### src/rtl/neander_premem_if.sv
// Memory port of the Neander front end: a single req/ack channel.
// The master (datapath front end) raises req with addr/we/wdata already valid.
// The slave (memory) completes the access by returning ack. For reads,
// rdata must be valid in the same cycle as ack.
// Signals: req, we, addr, wdata (master->slave); rdata, ack (slave->master).
interface neander_premem_if #(
  parameter int ADDR_W = 8,
  parameter int DATA_W = 8
) ();
  logic              req;
  logic              we;
  logic [ADDR_W-1:0] addr;
  logic [DATA_W-1:0] wdata;
  logic [DATA_W-1:0] rdata;
  logic              ack;

  modport master (output req, output we, output addr, output wdata,
                  input  rdata, input ack);
  modport slave  (input  req, input  we, input  addr, input  wdata,
                  output rdata, output ack);
endinterface

### src/rtl/neander_premem.sv
// neander_premem -- memory-side front end of the Neander datapath.
// It owns PC, REM and the RI opcode field. It sequences these accesses
// over a req/ack port:
//   - instruction fetch
//   - operand-address fetch
//   - data read
//   - STA write
// It then hands the operand, usel and a one-cycle load strobe to the
// accumulator/ULA stage.
// Ports:
//   clock, nreset        single clock, asynchronous active-low reset
//   mem (master)         req/we/addr/wdata out, rdata/ack in
//   ac, ac_zero, ac_neg  accumulator value and flags from the ULA stage
//   operando, usel       operand and ULA select for the ULA stage
//   ac_we, ac_ld         one-cycle strobes: ALU result load / LDA load
//   pc, halted, err      program counter, HALT indication, sticky timeout
// Optional feature, controlled by the macro MEM_TIMEOUT_EN:
//   When defined, an access that waits TIMEOUT_CYC cycles without ack
//   is abandoned. err is then set and the machine halts.
module neander_premem #(
  parameter int                ADDR_W      = 8,
  parameter int                DATA_W      = 8,
  parameter logic [ADDR_W-1:0] RESET_PC    = {ADDR_W{1'b0}},
  parameter int                TIMEOUT_CYC = 15
) (
  input  logic                  clock,
  input  logic                  nreset,
  neander_premem_if.master      mem,
  input  logic [DATA_W-1:0]     ac,
  input  logic                  ac_zero,
  input  logic                  ac_neg,
  output logic [DATA_W-1:0]     operando,
  output logic [1:0]            usel,
  output logic                  ac_we,
  output logic                  ac_ld,
  output logic [ADDR_W-1:0]     pc,
  output logic                  halted,
  output logic                  err
);
  typedef enum logic [2:0] {
    F_OP   = 3'd0,
    DEC    = 3'd1,
    F_ADDR = 3'd2,
    EX_RD  = 3'd3,
    EX_AC  = 3'd4,
    EX_WR  = 3'd5,
    HALT   = 3'd6
  } state_t;

  localparam logic [3:0] OP_NOP = 4'h0, OP_STA = 4'h1, OP_LDA = 4'h2, OP_ADD = 4'h3;
  localparam logic [3:0] OP_OR  = 4'h4, OP_AND = 4'h5, OP_NOT = 4'h6, OP_JMP = 4'h8;
  localparam logic [3:0] OP_JN  = 4'h9, OP_JZ  = 4'hA, OP_HLT = 4'hF;

  state_t              state_r, state_nxt;
  logic [ADDR_W-1:0]   pc_r, pc_nxt, rem_r, rem_nxt, addr_r, addr_nxt;
  logic [3:0]          op_r, op_nxt;
  logic [DATA_W-1:0]   wdata_r, wdata_nxt, operando_r, operando_nxt;
  logic [1:0]          usel_r, usel_nxt;
  logic                req_r, req_nxt, we_r, we_nxt;
  logic                ac_we_r, ac_we_nxt, ac_ld_r, ac_ld_nxt;
  logic                halted_r, err_r, err_nxt;
  logic                done_s;
  logic [ADDR_W-1:0]   pc_inc_s;
  logic [3:0]          rd_op_s;

`ifdef MEM_TIMEOUT_EN
  localparam int TMO_W = $clog2(TIMEOUT_CYC + 1);
  localparam logic [TMO_W-1:0] TMO_LAST = TMO_W'(TIMEOUT_CYC - 1);
  logic [TMO_W-1:0] tmo_r, tmo_nxt;
`endif

  assign done_s   = req_r & mem.ack;
  assign pc_inc_s = pc_r + {{(ADDR_W-1){1'b0}}, 1'b1};
  assign rd_op_s  = mem.rdata[DATA_W-1 -: 4];

  assign mem.req   = req_r;
  assign mem.we    = we_r;
  assign mem.addr  = addr_r;
  assign mem.wdata = wdata_r;
  assign operando  = operando_r;
  assign usel      = usel_r;
  assign ac_we     = ac_we_r;
  assign ac_ld     = ac_ld_r;
  assign pc        = pc_r;
  assign halted    = halted_r;
  assign err       = err_r;

  // Next-state and next-output logic. Every memory state first spends one
  // idle cycle raising req, then holds req until ack completes the access.
  always_comb begin
    state_nxt    = state_r;
    pc_nxt       = pc_r;
    rem_nxt      = rem_r;
    op_nxt       = op_r;
    addr_nxt     = addr_r;
    wdata_nxt    = wdata_r;
    operando_nxt = operando_r;
    usel_nxt     = usel_r;
    req_nxt      = req_r;
    we_nxt       = we_r;
    ac_we_nxt    = 1'b0;
    ac_ld_nxt    = 1'b0;
    err_nxt      = err_r;
`ifdef MEM_TIMEOUT_EN
    tmo_nxt      = tmo_r;
`endif
    case (state_r)
      F_OP: begin
        if (!req_r) begin
          req_nxt  = 1'b1;
          we_nxt   = 1'b0;
          addr_nxt = pc_r;
        end else if (done_s) begin
          req_nxt   = 1'b0;
          op_nxt    = rd_op_s;
          pc_nxt    = pc_inc_s;
          state_nxt = DEC;
          // NOT needs no operand. Its strobe is raised here so it is
          // visible during the DEC cycle.
          if (rd_op_s == OP_NOT) begin
            ac_we_nxt = 1'b1;
            usel_nxt  = 2'b11;
          end else begin
            ac_we_nxt = 1'b0;
          end
        end else begin
          req_nxt = 1'b1;
        end
      end
      DEC: begin
        case (op_r)
          OP_HLT:                             state_nxt = HALT;
          OP_STA, OP_LDA, OP_ADD, OP_OR,
          OP_AND, OP_JMP, OP_JN, OP_JZ:       state_nxt = F_ADDR;
          default:                            state_nxt = F_OP;
        endcase
      end
      F_ADDR: begin
        if (!req_r) begin
          req_nxt  = 1'b1;
          we_nxt   = 1'b0;
          addr_nxt = pc_r;
        end else if (done_s) begin
          req_nxt   = 1'b0;
          rem_nxt   = mem.rdata[ADDR_W-1:0];
          pc_nxt    = pc_inc_s;
          state_nxt = F_OP;
          case (op_r)
            OP_JMP: pc_nxt = mem.rdata[ADDR_W-1:0];
            OP_JN: begin
              if (ac_neg) pc_nxt = mem.rdata[ADDR_W-1:0];
              else        pc_nxt = pc_inc_s;
            end
            OP_JZ: begin
              if (ac_zero) pc_nxt = mem.rdata[ADDR_W-1:0];
              else         pc_nxt = pc_inc_s;
            end
            OP_STA: begin
              wdata_nxt = ac;
              state_nxt = EX_WR;
            end
            OP_LDA, OP_ADD, OP_OR, OP_AND: state_nxt = EX_RD;
            default:                       state_nxt = F_OP;
          endcase
        end else begin
          req_nxt = 1'b1;
        end
      end
      EX_RD: begin
        if (!req_r) begin
          req_nxt  = 1'b1;
          we_nxt   = 1'b0;
          addr_nxt = rem_r;
        end else if (done_s) begin
          req_nxt      = 1'b0;
          operando_nxt = mem.rdata;
          state_nxt    = EX_AC;
          // The strobe is raised here so that it coincides with the EX_AC cycle.
          case (op_r)
            OP_LDA:  ac_ld_nxt = 1'b1;
            OP_ADD:  begin ac_we_nxt = 1'b1; usel_nxt = 2'b00; end
            OP_OR:   begin ac_we_nxt = 1'b1; usel_nxt = 2'b01; end
            OP_AND:  begin ac_we_nxt = 1'b1; usel_nxt = 2'b10; end
            default: ac_we_nxt = 1'b0;
          endcase
        end else begin
          req_nxt = 1'b1;
        end
      end
      EX_AC:   state_nxt = F_OP;
      EX_WR: begin
        if (!req_r) begin
          req_nxt  = 1'b1;
          we_nxt   = 1'b1;
          addr_nxt = rem_r;
        end else if (done_s) begin
          req_nxt   = 1'b0;
          we_nxt    = 1'b0;
          state_nxt = F_OP;
        end else begin
          req_nxt = 1'b1;
        end
      end
      HALT:    state_nxt = HALT;
      default: state_nxt = F_OP;
    endcase
`ifdef MEM_TIMEOUT_EN
    // Only stalled cycles are counted. If ack arrives in the limit cycle,
    // done_s is set, this branch is not taken and no error is raised.
    if (req_r && !mem.ack) begin
      if (tmo_r == TMO_LAST) begin
        req_nxt   = 1'b0;
        we_nxt    = 1'b0;
        err_nxt   = 1'b1;
        state_nxt = HALT;
        tmo_nxt   = {TMO_W{1'b0}};
      end else begin
        tmo_nxt = tmo_r + {{(TMO_W-1){1'b0}}, 1'b1};
      end
    end else begin
      tmo_nxt = {TMO_W{1'b0}};
    end
`endif
  end

  // State and registered-output update; reset drops any pending request at once.
  always_ff @(posedge clock or negedge nreset) begin
    if (!nreset) begin
      state_r    <= F_OP;
      pc_r       <= RESET_PC;
      rem_r      <= {ADDR_W{1'b0}};
      op_r       <= 4'h0;
      addr_r     <= {ADDR_W{1'b0}};
      wdata_r    <= {DATA_W{1'b0}};
      operando_r <= {DATA_W{1'b0}};
      usel_r     <= 2'b00;
      req_r      <= 1'b0;
      we_r       <= 1'b0;
      ac_we_r    <= 1'b0;
      ac_ld_r    <= 1'b0;
      halted_r   <= 1'b0;
      err_r      <= 1'b0;
`ifdef MEM_TIMEOUT_EN
      tmo_r      <= {TMO_W{1'b0}};
`endif
    end else begin
      state_r    <= state_nxt;
      pc_r       <= pc_nxt;
      rem_r      <= rem_nxt;
      op_r       <= op_nxt;
      addr_r     <= addr_nxt;
      wdata_r    <= wdata_nxt;
      operando_r <= operando_nxt;
      usel_r     <= usel_nxt;
      req_r      <= req_nxt;
      we_r       <= we_nxt;
      ac_we_r    <= ac_we_nxt;
      ac_ld_r    <= ac_ld_nxt;
      halted_r   <= (state_nxt == HALT);
      err_r      <= err_nxt;
`ifdef MEM_TIMEOUT_EN
      tmo_r      <= tmo_nxt;
`endif
    end
  end
endmodule

### src/flat_wrapper.sv
// flat-port wrapper written by rule: the top's interface ports become plain ports
module neander_premem_flat 
#(
  parameter int                ADDR_W      = 8,
  parameter int                DATA_W      = 8,
  parameter logic [ADDR_W-1:0] RESET_PC    = {ADDR_W{1'b0}},
  parameter int                TIMEOUT_CYC = 15
)
  (clock, nreset, ac, ac_zero, ac_neg, operando, usel, ac_we, ac_ld, pc, halted, err, mem_req, mem_we, mem_addr, mem_wdata, mem_rdata, mem_ack);
  neander_premem_if #(.ADDR_W(ADDR_W), .DATA_W(DATA_W)) mem_i ();
  input  logic clock;
  input  logic nreset;
  input  logic [DATA_W-1:0] ac;
  input  logic ac_zero;
  input  logic ac_neg;
  output logic [DATA_W-1:0] operando;
  output logic [1:0] usel;
  output logic ac_we;
  output logic ac_ld;
  output logic [ADDR_W-1:0] pc;
  output logic halted;
  output logic err;
  output wire logic [$bits(mem_i.req)-1:0] mem_req;
  output wire logic [$bits(mem_i.we)-1:0] mem_we;
  output wire logic [$bits(mem_i.addr)-1:0] mem_addr;
  output wire logic [$bits(mem_i.wdata)-1:0] mem_wdata;
  input wire logic [$bits(mem_i.rdata)-1:0] mem_rdata;
  input wire logic [$bits(mem_i.ack)-1:0] mem_ack;
  assign mem_req = mem_i.req;
  assign mem_we = mem_i.we;
  assign mem_addr = mem_i.addr;
  assign mem_wdata = mem_i.wdata;
  assign mem_i.rdata = mem_rdata;
  assign mem_i.ack = mem_ack;
  neander_premem #(.ADDR_W(ADDR_W), .DATA_W(DATA_W), .RESET_PC(RESET_PC), .TIMEOUT_CYC(TIMEOUT_CYC)) u_core (.clock(clock), .nreset(nreset), .mem(mem_i), .ac(ac), .ac_zero(ac_zero), .ac_neg(ac_neg), .operando(operando), .usel(usel), .ac_we(ac_we), .ac_ld(ac_ld), .pc(pc), .halted(halted), .err(err));
endmodule
### config.mk
export PLATFORM = asap7
export DESIGN_NAME = neander_premem_flat
export DESIGN_NICKNAME = d
export VERILOG_FILES = /design/src/rtl/neander_premem_if.sv /design/src/rtl/neander_premem.sv /design/src/flat_wrapper.sv
export SDC_FILE = /design/constraint.sdc
export NUM_CORES = 1
export LEC_CHECK = 0
export BUFFER_PORTS_ARGS = -buffer_cell BUFx4_ASAP7_75t_R
export CORE_MARGIN = 0.5
export CORE_UTILIZATION = 60
export CORNER = BC
export DETAILED_ROUTE_END_ITERATION = 7
export PLACE_DENSITY_LB_ADDON = 0.15
export SYNTH_ARGS = -nofsm -noshare
export SYNTH_HDL_FRONTEND = slang
export SYNTH_SLANG_ARGS = --single-unit
export TNS_END_PERCENT = 20
### constraint.sdc
# times in ps, capacitances in fF
create_clock -name clock -period 560 [get_ports clock]
set_input_delay 56 -clock clock [delete_from_list [all_inputs] [get_ports clock]]
set_output_delay 56 -clock clock [all_outputs]
set_load 1 [all_outputs]
# Word-level counts from Yosys, hierarchy flattened
# Memories as Yosys holds them, arrays and structs flattened.
# Cells that the tools add are included.
# W data, S select, Z words.
[totals] ff_bits=54 mem_bits_ro=32 input_bits=21 output_inout_bits=40 word_cells=107 mem_count=1
[mem_list] memory="(no name shown)" words=16 width=2 rd=1 rd_clocked_by_memory_dff=0 write_ports=0 line="neander_premem.sv:131" rtl="case (op_r)"
[op_classes] addsub=1 eq_ne=27 muxes=45 bitwise_logic=1 reduce_logical=19
[op_table] cell="$mux W8" n=8
[op_table] cell="$pmux W8 S2" n=2
[op_table] cell="$mux W3" n=8
[op_table] cell="$pmux W8 S3" n=1
[op_table] cell="$pmux W3 S6" n=1
[op_table] cell="$mux W1" n=15
[op_table] cell="$reduce_and A3 Y1" n=5
[op_table] cell="$ne A2 B1 Y1 const B" n=7
[op_table] cell="$eq A4 B3 Y1 const B" n=3
[op_table] cell="$eq A4 B4 Y1 const B" n=3
[op_table] cell="$mux W2" n=5
[op_table] cell="$eq A3 B3 Y1 const B" n=3
[op_table] cell="$add A8 B1 Y8 const B" n=1
[op_table] cell="$eq A4 B2 Y1 const B" n=2
[op_table] cell="$reduce_bool A2 Y1" n=4
[op_table] cell="$reduce_or A4 Y1" n=2
[op_table] cell="$reduce_and A7 Y1" n=1
[op_table] cell="$eq A3 B2 Y1 const B" n=2
[op_table] cell="$ne A2 B2 Y1 const B" n=3
[op_table] cell="$pmux W2 S3" n=1
[op_table] cell="$pmux W3 S2" n=1
[op_table] cell="$reduce_or A3 Y1" n=2
[op_table] cell="$reduce_and A5 Y1" n=1
[op_table] cell="$eq A4 B1 Y1 const B" n=1
[op_table] cell="other kinds (9)" n=11

# Longest topological paths before layout
# Gate-level depths: netlist (run 1).
[logic_depth] depth_word=7 ltp_mapped=8

# Worst setup path before layout (run 1)
# Ideal clock, no wire load.
[synth_timing] path_type="flip-flop to flip-flop" start="reg u_core.op_r[3]" end="reg u_core.pc_r[7] (netlist: u_core.pc[7])" setup_time_ps=14.8 arrival_ps=174.8 slack_ps=370.4 path_stages_with_launch=7 n_path_buf=1 path_cell_list="DFFASRHQNx1 > INVx1 > AND3x2 > AND3x2 > BUFx6f > OR4x1 > OA211x2"
[synth_via] elab_chain_len=5 elab_cells_between_ends=7 classes_between="3 x eq/ne; 4 x mux"
[synth_lines] item="from (decl)" line="neander_premem.sv:56" rtl="logic [3:0] op_r, op_nxt;"
[synth_lines] item="from (signal assigned)" line="neander_premem.sv:250" rtl="op_r <= op_nxt;"
[synth_lines] item="$eq A4 B4 Y1" line="neander_premem.sv:148" rtl="case (op_r)"
[synth_lines] item="$pmux W8 S3 (*)" line="neander_premem.sv:148"
[synth_lines] item="$mux W8 (*)" line="neander_premem.sv:143" rtl="end else if (done_s) begin"
[synth_lines] item="$mux W8 (*)" line="neander_premem.sv:139" rtl="if (!req_r) begin"
[synth_lines] item="$pmux W8 S2 (*)" line="neander_premem.sv:107" rtl="case (state_r)"
[synth_lines] item="to (signal assigned)" line="neander_premem.sv:248" rtl="pc_r <= pc_nxt;"
[synth_lines] item="to (decl)" line="neander_premem.sv:55" rtl="logic [ADDR_W-1:0] pc_r, pc_nxt, rem_r, rem_nxt, addr_r, addr_nxt;"
# Mark *: on every way between the ends. The rest lies on a longest branch, timed or not. The select of a mux whose other input is x is not followed.
# A chain may end at the register's enable or synchronous reset.

# Worst setup path after layout (run 1)
[layout_timing] start="reg u_core.state_r[2]" end="reg u_core.ac_ld_r (netlist: u_core.ac_ld)"
[layout_via] elab_chain_len=2
[layout_lines] item="from (decl)" line="neander_premem.sv:54" rtl="state_t state_r, state_nxt;"
[layout_lines] item="from (signal assigned)" line="neander_premem.sv:247" rtl="state_r <= state_nxt;"
[layout_lines] item="$eq A3 B2 Y1" line="neander_premem.sv:107"
[layout_lines] item="$mux W1" line="neander_premem.sv:107"
[layout_lines] item="net u_core.ac_ld_nxt" line="neander_premem.sv:60" rtl="logic ac_we_r, ac_we_nxt, ac_ld_r, ac_ld_nxt;"
[layout_lines] item="to (signal assigned)" line="neander_premem.sv:258" rtl="ac_ld_r <= ac_ld_nxt;"
[layout_lines] item="to (decl)" line="neander_premem.sv:60"
# The timed path passes the listed nets, and every way through them passes these cells.

==> impl_results.md, run 1 <==
- Critical Path Start Type: flip-flop
- Net Sw Frac: 0.373
- M3 WL: 412 um
- Yosys cell types: 38
- Post-CTS Setup Bufs: 0
- Ant diodes: 0
- Avg Vias per Cell: between 6 and 7
- Max stage delay on crit path: 91 ps
- Placed insts: about 480
- CP max-delay cell: DFFASRHQNx1
- Yosys top cell area share: 0.462
- Top achievable clock speed: 3.79 GHz
- Skew-Pair Late Insertion Delay: roughly 43 ps
- Via count: 3181
- Synth Flop Type: DFFASRHQNx1
- GRT overflow: 0
- Post-synthesis xor/xnor area fraction: 0.00724
- DRC: 0
- Clock power frac: 0.097
- RSZ-0062 raised after global routing: no
- Simple-gate share of the synthesized area: 0.243
- Drt wl/cell: ~1.7 um
- Adder-Cell Fraction of Synth Area: 0
- Crit path kind: reg -> reg
- Clk buf depth: 2
- Initial cell density of the core: 0.621
- Flops & latches, synth: 54
- IO Port Bufs: 59
- Clock-pin slew on the worst setup and hold paths: 34 ps
- Total Nets Final: between 400 and 500
- DRT M2 WL: 286 um
- Sum Neg Setup Slack: 0 ps
- Hold Vio Cnt, Final: 0
- Worst Hold Class: in -> async
- Cell with the most instances after synthesis: DFFASRHQNx1
- Most frequent cell on the critical path: OR3x1
- Hpwl dp: 612 um
- Post-synth ARST share: 1.00
- Clock root buffer: BUFx2
- Max-Cap Viols: 0
- Tot GR Track Use: 0.116
- Avg Cell Area, Syn: 0.136 um2
- CTS hold repair buffers: 0
- Drt pass-1 iters: 4
- Status: finished clean
- Number of global-route vias before repair: 2869
- Clock period minus worst slack: between 200 and 300 ps
- Clock skew: between 3 and 4 ps
- Worst EP arrival: roughly 290 ps
- DRT iter0 DRCs: 82
- Post-synth top area cell: DFFASRHQNx1
- Crit path cell chain: INVx3 > OR3x1 > OR3x1 > INVx1 > AND5x1
- Die Y: 9.59 um
- CP Max Fanout: 18
- Non-Filler Instances: 486
- Setup crit end kind: flip-flop
- Routed M4 length: roughly 95 um
- First-pass GRT wire length: 1.34 mm
- Number of cell rows: 31
- Die width: ~9.6 um
- Post-Syn Instances: 325
- VDD IR-drop max: 3.42 mV
- Clock Sink Count: 54
- Die ar.: 92.0 um2
- Endpoints failing setup: 0
- Comb pwr share: 0.511
- Tcrit/Tclk final: 0.471
- Sequential share of power: 0.391
- Tightest Pin Transition: 120 ps
- Final WL: around 800 um
- Largest family of logic cells by synthesized area: simple AND/OR/NAND/NOR gates
- Final RePlAce weighted congestion: 0.523
- WP buf/inv: 2
- Yosys warnings: 1
- Int Pwr: 0.507 mW
- Power per cell area: 15200 nW/um2
- P_sw: between 0.3 and 0.4 mW
- Mapped cell area: between 40 and 50 um2
- CTS Buf Count: 5
- Compound-Gate Fraction of Synth Area: 0.188
- Total number of H-tree levels: 2
- Share of layout cells above drive strength 1: 0.302
- Area Growth Syn to Fin: 20.1%
- CP required: between 500 and 600 ps
- CTS tree: done
- Largest net degree at the start of global routing: between 50 and 60
- Ports: 61
- Antenna viol nets, final: 0
- Max Transition Viols Final: 0
- Post-synthesis sequential area ratio: 0.462
- Ranking of synthesized cells by area: DFFASRHQNx1 (46%), AO21x1 (7.3%), INVx1 (4.5%), NOR2x1 (4.1%), OA21x2 (3.9%)
- Fillers: 396
- Delay-heaviest family, CP: simple AND/OR/NAND/NOR gates
- Core area: 71.4 um2
- Slew Limit Headroom: 0.626
- Leakage: 27.0 nW
- Synth cell count leaders: DFFASRHQNx1 (54), INVx1 (46), AO21x1 (37)
- Cells resized by post-CTS repair: 0
-- routing by layer --
metal  vias up  GRT usage
M2        1692      0.282
M4          29     0.0256
M1        1214          -
M7           -          0
M3         244      0.234
M5           2     0.0304
M6           0          0
-- power by group through the flow --
stage | clock [mW] | sequential [mW] | combinational, mW
detailed placement | 0 | 0.320 | 0.412
global placement | 0 | 0.318 | 0.408
CTS | 0.0794 | 0.316 | 0.414
floorplan | 0 | 0.281 | 0.356
finish | 0.0789 | 0.317 | 0.414
global route | 0.0826 | 0.321 | 0.432
-- cells by family (layout without fill, tap and decap cells) --
logic type | after synthesis | after routing
AOI/OAI and AO/OA | 81 | 81
and+or+nand+nor | 116 | 116
other | 2 | 55
DFF | 54 | 54
buffers and inverters | 70 | 116
xor gates and xnor gates | 2 | 2
-- worst paths after layout --
path | startpoint | endpoint | slack [ps] | cells after the start
setup / recovery | u_core.state_r[2]$_DFF_PN0_ | u_core.ac_ld$_DFF_PN0_ | 296 | 5
hold / removal | nreset | u_core.operando[4]$_DFFE_PN0P_ | 17 | 1
setup reg to reg | u_core.state_r[2]$_DFF_PN0_ | u_core.ac_ld$_DFF_PN0_ | 296 | 5
hold reg to reg | u_core.mem.addr[3]$_DFFE_PN0P_ | u_core.mem.addr[3]$_DFFE_PN0P_ | 39 | 1
max in group asynchronous | nreset | u_core.ac_we$_DFF_PN0_ | 502 | 1
min in group clock | ac[7] | u_core.mem.wdata[7]$_DFFE_PN0P_ | 28 | 2
-- placed cells by master, fill, tap and decap left out, types with 2 or more instances in the layout --
master and count:
BUFx2 6, AOI211x1 2, AND4x1 3, OR2x2 11
AND4x2 2, OR3x1 17, AND3x2 2, TIEHIx1 54
OAI21x1 13, OR4x1 5, AND5x1 3, NAND2x1 16
AND3x1 17, BUFx4 59, AO32x1 2, AND2x2 12
OA211x2 6, OR3x2 2, AO21x1 37, NOR2x1 21
OR4x2 2, INVx1 46, OA21x2 17, AO22x1 2
DFFASRHQNx1 54
-- layout make-up --
type	count	area (um2)	share of cell area
inverters	49	2.25	0.0422
flip-flops and latches	54	20.5	0.385
multi-input cells	199	19.4	0.365
tie cells	55	2.41	0.0452
clock buffers	8	0.846	0.0159
well taps	62	1.81	0.0340
repair buffers	59	6.02	0.113
-- sequential cells by signal, summed over array words and instances, names as in the netlist --
name,cells
u_core.ac_ld,1
u_core.ac_we,1
u_core.halted,1
u_core.mem.addr,8
u_core.mem.req,1
u_core.mem.wdata,8
u_core.mem.we,1
u_core.op_r,4
u_core.operando,8
u_core.pc,8
u_core.rem_r,8
u_core.state_r,3
u_core.usel,2
-- metrics by stage --
step | cell area (um2) | hold slack, ps | util | power [mW] | setup WS (ps)
floorplan | 46.6 | 36.8 | - | 0.637 | 370
global placement | 52.4 | 38.1 | 0.733 | 0.727 | 308
detailed placement | 52.4 | 38.2 | 0.733 | 0.733 | 305
CTS | 53.2 | 25.0 | 0.745 | 0.809 | 299
global route | 53.2 | 19.7 | 0.745 | 0.836 | 291
finish | 53.2 | 16.6 | 0.745 | 0.809 | 296
Power figures use the tool's default switching activity.
==> run 2: changes to the inputs <==
- ABC_AREA: unset -> 1
- CORE_UTILIZATION: 60 -> 57
- clock period: 560 -> 251 ps (I/O delays scaled with it)
==> run 2 against run 1 <==
Effect of this change: clock power increased by 140%; die area increased by 6.4%; area after synthesis increased by 1.8%; via count increased by 2.8%; largest cell class unchanged.
==> impl_results.md, run 2 <==
- Tcrit/Tclk final: 0.868
- FF-to-FF End: u_core.pc[4]$_DFFE_PN0P_
- Avg Vias per Cell: approximately 6.2
- Synth cell count leaders: NOR2x1 (60), INVx1 (59), DFFASRHQNx1 (54)
- M3 WL: around 400 um
- Leakage: 27.8 nW
- Number of cell rows: 32
- Yosys top cell area share: 0.454
- Synth Flop Type: DFFASRHQNx1
- Compound-Gate Fraction of Synth Area: 0.178
- Via count: 3269
- Initial cell density of the core: 0.590
- Post-synthesis xor/xnor area fraction: 0.0107
- Drt wl/cell: around 1.5 um
- Area Growth Syn to Fin: 24.1%
- FF-to-FF path depth: 6
- Clock period minus worst slack: between 200 and 250 ps
- Fin worst setup slack: 33.2 ps
- RSZ-0062 raised after global routing: no
- Clock root buffer: BUFx2
- Post-synthesis sequential area ratio: 0.454
- Total number of H-tree levels: 2
- Die Y: 9.90 um
- Core area: 76.5 um2
- Number of global-route vias before repair: 2977
- Share of layout cells above drive strength 1: 0.245
- Simple-gate share of the synthesized area: 0.264
- Hold Vio Cnt, Final: 0
- Post-Syn Instances: roughly 340
- Ranking of synthesized cells by area: DFFASRHQNx1 (45%), NOR2x1 (12%), AO21x1 (10%), INVx1 (5.7%), AND3x1 (3.5%)
- Clock Sink Count: 54
- RR Startpoint: u_core.op_r[2]$_DFFE_PN0P_
- Adder-Cell Fraction of Synth Area: 0
- First-pass GRT wire length: 1.37 mm
- Commonest cells after routing, fill and taps aside: NOR2x1 (60), INVx1 (59), BUFx4 (59)
- Commonest non-fill, non-tap cell in the layout: NOR2x1
- CP Max Fanout: 13
- Setup crit end kind: flip-flop
- Flops & latches, synth: 54
- Clock skew: ~5.3 ps
- Worst Hold Class: in -> async
- Top achievable clock speed: 4.59 GHz
- Slew Limit Headroom: 0.661
- Ports: 61
- Final RePlAce weighted congestion: 0.528
- CP max-delay cell: DFFASRHQNx1
- R2R Setup Slk: 33 ps
- Cell with the most instances after synthesis: NOR2x1
- Yosys cell types: 27
- Max stage delay on crit path: 69 ps
- GRT overflow: 0
- Max Transition Viols Final: 0
- Post-synth top area cell: DFFASRHQNx1
- Routed M4 length: 97 um
- Total Nets Final: between 400 and 500
- Critical Path Start Type: flip-flop
- Register area: 20.5 um2
- Post-synth ARST share: 1.00
- Hpwl dp: 610 um
- Tot GR Track Use: 0.108
- Crit path kind: reg -> reg
- Die width: about 9.9 um
- Multi-input gate area: 20.4 um2
- Crit path cell chain: INVx3 > NOR2x1 > NAND3x1 > AOI21x1 > AO21x1 > OAI21x1
- DRT M2 WL: around 280 um
- Skew-Pair Late Insertion Delay: around 44 ps
- Clk buf depth: 2
- Largest family of logic cells by synthesized area: simple AND/OR/NAND/NOR gates
- Mapped cell area: 45.1 um2
- Final WL: 807 um
- CP required: 280 ps
- CTS Buf Count: 5
- Status: finished clean
- Sum Neg Setup Slack: 0 ps
- CTS tree: done
- Max-Cap Viols: 0
- VDD IR-drop max: 6.86 mV
- Avg Cell Area, Syn: 0.132 um2
- DRC: 0
- Tightest Pin Transition: 108 ps
- DRT iter0 DRCs: between 60 and 70
- Antenna viol nets, final: 0
- Endpoints failing setup: 0
- Worst EP arrival: around 250 ps
- Die ar.: 97.9 um2
- Drt pass-1 iters: 4
- Clock-pin slew on the worst setup and hold paths: roughly 35 ps
- Fillers: 417
- Largest net degree at the start of global routing: 55
- Power per cell area: a little over 30000 nW/um2
- Yosys warnings: 1
- Dpl ws: 41.1 ps
- IO Port Bufs: 59
- Ant diodes: 0
## run 2: changes by cell type after synthesis, sizes merged, moves of 6 or more
cell | before | now
INV | 49 | 65
NOR2 | 21 | 63
AO21 | 37 | 52
OA21 | 17 | 4
OA211 | 6 | 0
OR2 | 11 | 2
AOI21 | 0 | 12
OR3 | 19 | 0
OR4 | 7 | 0
BUF | 21 | 12
## run 2: how the worst max path moves through the flow
stage,slack [ps],from,endpoint
after detailed placement,41,u_core.op_r[2]$_DFFE_PN0P_,u_core.pc[7]$_DFFE_PN0P_
after CTS,35,u_core.op_r[2]$_DFFE_PN0P_,u_core.pc[6]$_DFFE_PN0P_
after global placement,45,u_core.op_r[2]$_DFFE_PN0P_,u_core.pc[7]$_DFFE_PN0P_
after floorplan,55,u_core.state_r[2]$_DFF_PN0_,u_core.pc[4]$_DFFE_PN0P_
final,33,u_core.op_r[2]$_DFFE_PN0P_,u_core.pc[4]$_DFFE_PN0P_
after global routing,27,u_core.op_r[2]$_DFFE_PN0P_,u_core.pc[6]$_DFFE_PN0P_
## run 2: kinds of logic after synthesis
family / Yosys count
flops: 54
buf+inv: 77
other cells: 2
simple gates: 124
compound gates: 82
xor+xnor: 3
## run 2: what timing repair did
item / in CTS / in global routing
hold buffers: 8 / 1
resized for setup: 0 / 0
setup buffers: 0 / 0
hold endpoints to repair: 52 / 2
## run 2: final cells by class
cell class | instances | area share
multi-input combinational | 209 | 0.365
tap | 64 | 0.0333
tie | 55 | 0.0430
inverter | 65 | 0.0529
sequential | 54 | 0.366
clock inverter | 1 | 0.00130
timing repair buffer | 71 | 0.124
clock buffer | 7 | 0.0148
## run 2: metal layers
layer,GRT usage,part of all wire
M5,0.0293,0.035
M4,0.0253,0.12
M6,0,0
M3,0.219,0.50
M2,0.256,0.35
M7,0,0
## run 2: power breakdown
group	total [mW]	internal (mW)	switching (mW)	leakage [nW]
Clock	0.186	0.0842	0.102	0.723
Combinational	0.943	0.447	0.496	21.1
Sequential	0.568	0.472	0.0960	5.98
## run 2: metrics by stage
| stage | power [mW] | instances | util | hold slack (ps) | cell area (um2) |
|---|---|---|---|---|---|
| global placement | 1.50 | 509 | 0.711 | 46.3 | 54.4 |
| CTS | 1.70 | 525 | 0.731 | 0.671 | 55.9 |
| global route | 1.76 | 526 | 0.732 | 0.171 | 56.0 |
| detailed placement | 1.51 | 509 | 0.711 | 45.3 | 54.4 |
| finish | 1.70 | 526 | 0.732 | 1.55 | 56.0 |
| floorplan | 1.30 | 395 | - | 8.20 | 47.4 |
## run 2: worst max-delay path: cells and delay by family, from the launching register on
kind	cells	cell delay, ps
AO/OA/AOI/OAI	3	76
flip-flops	1	69
AND/OR/NAND/NOR	2	40
buffers and inverters	1	17
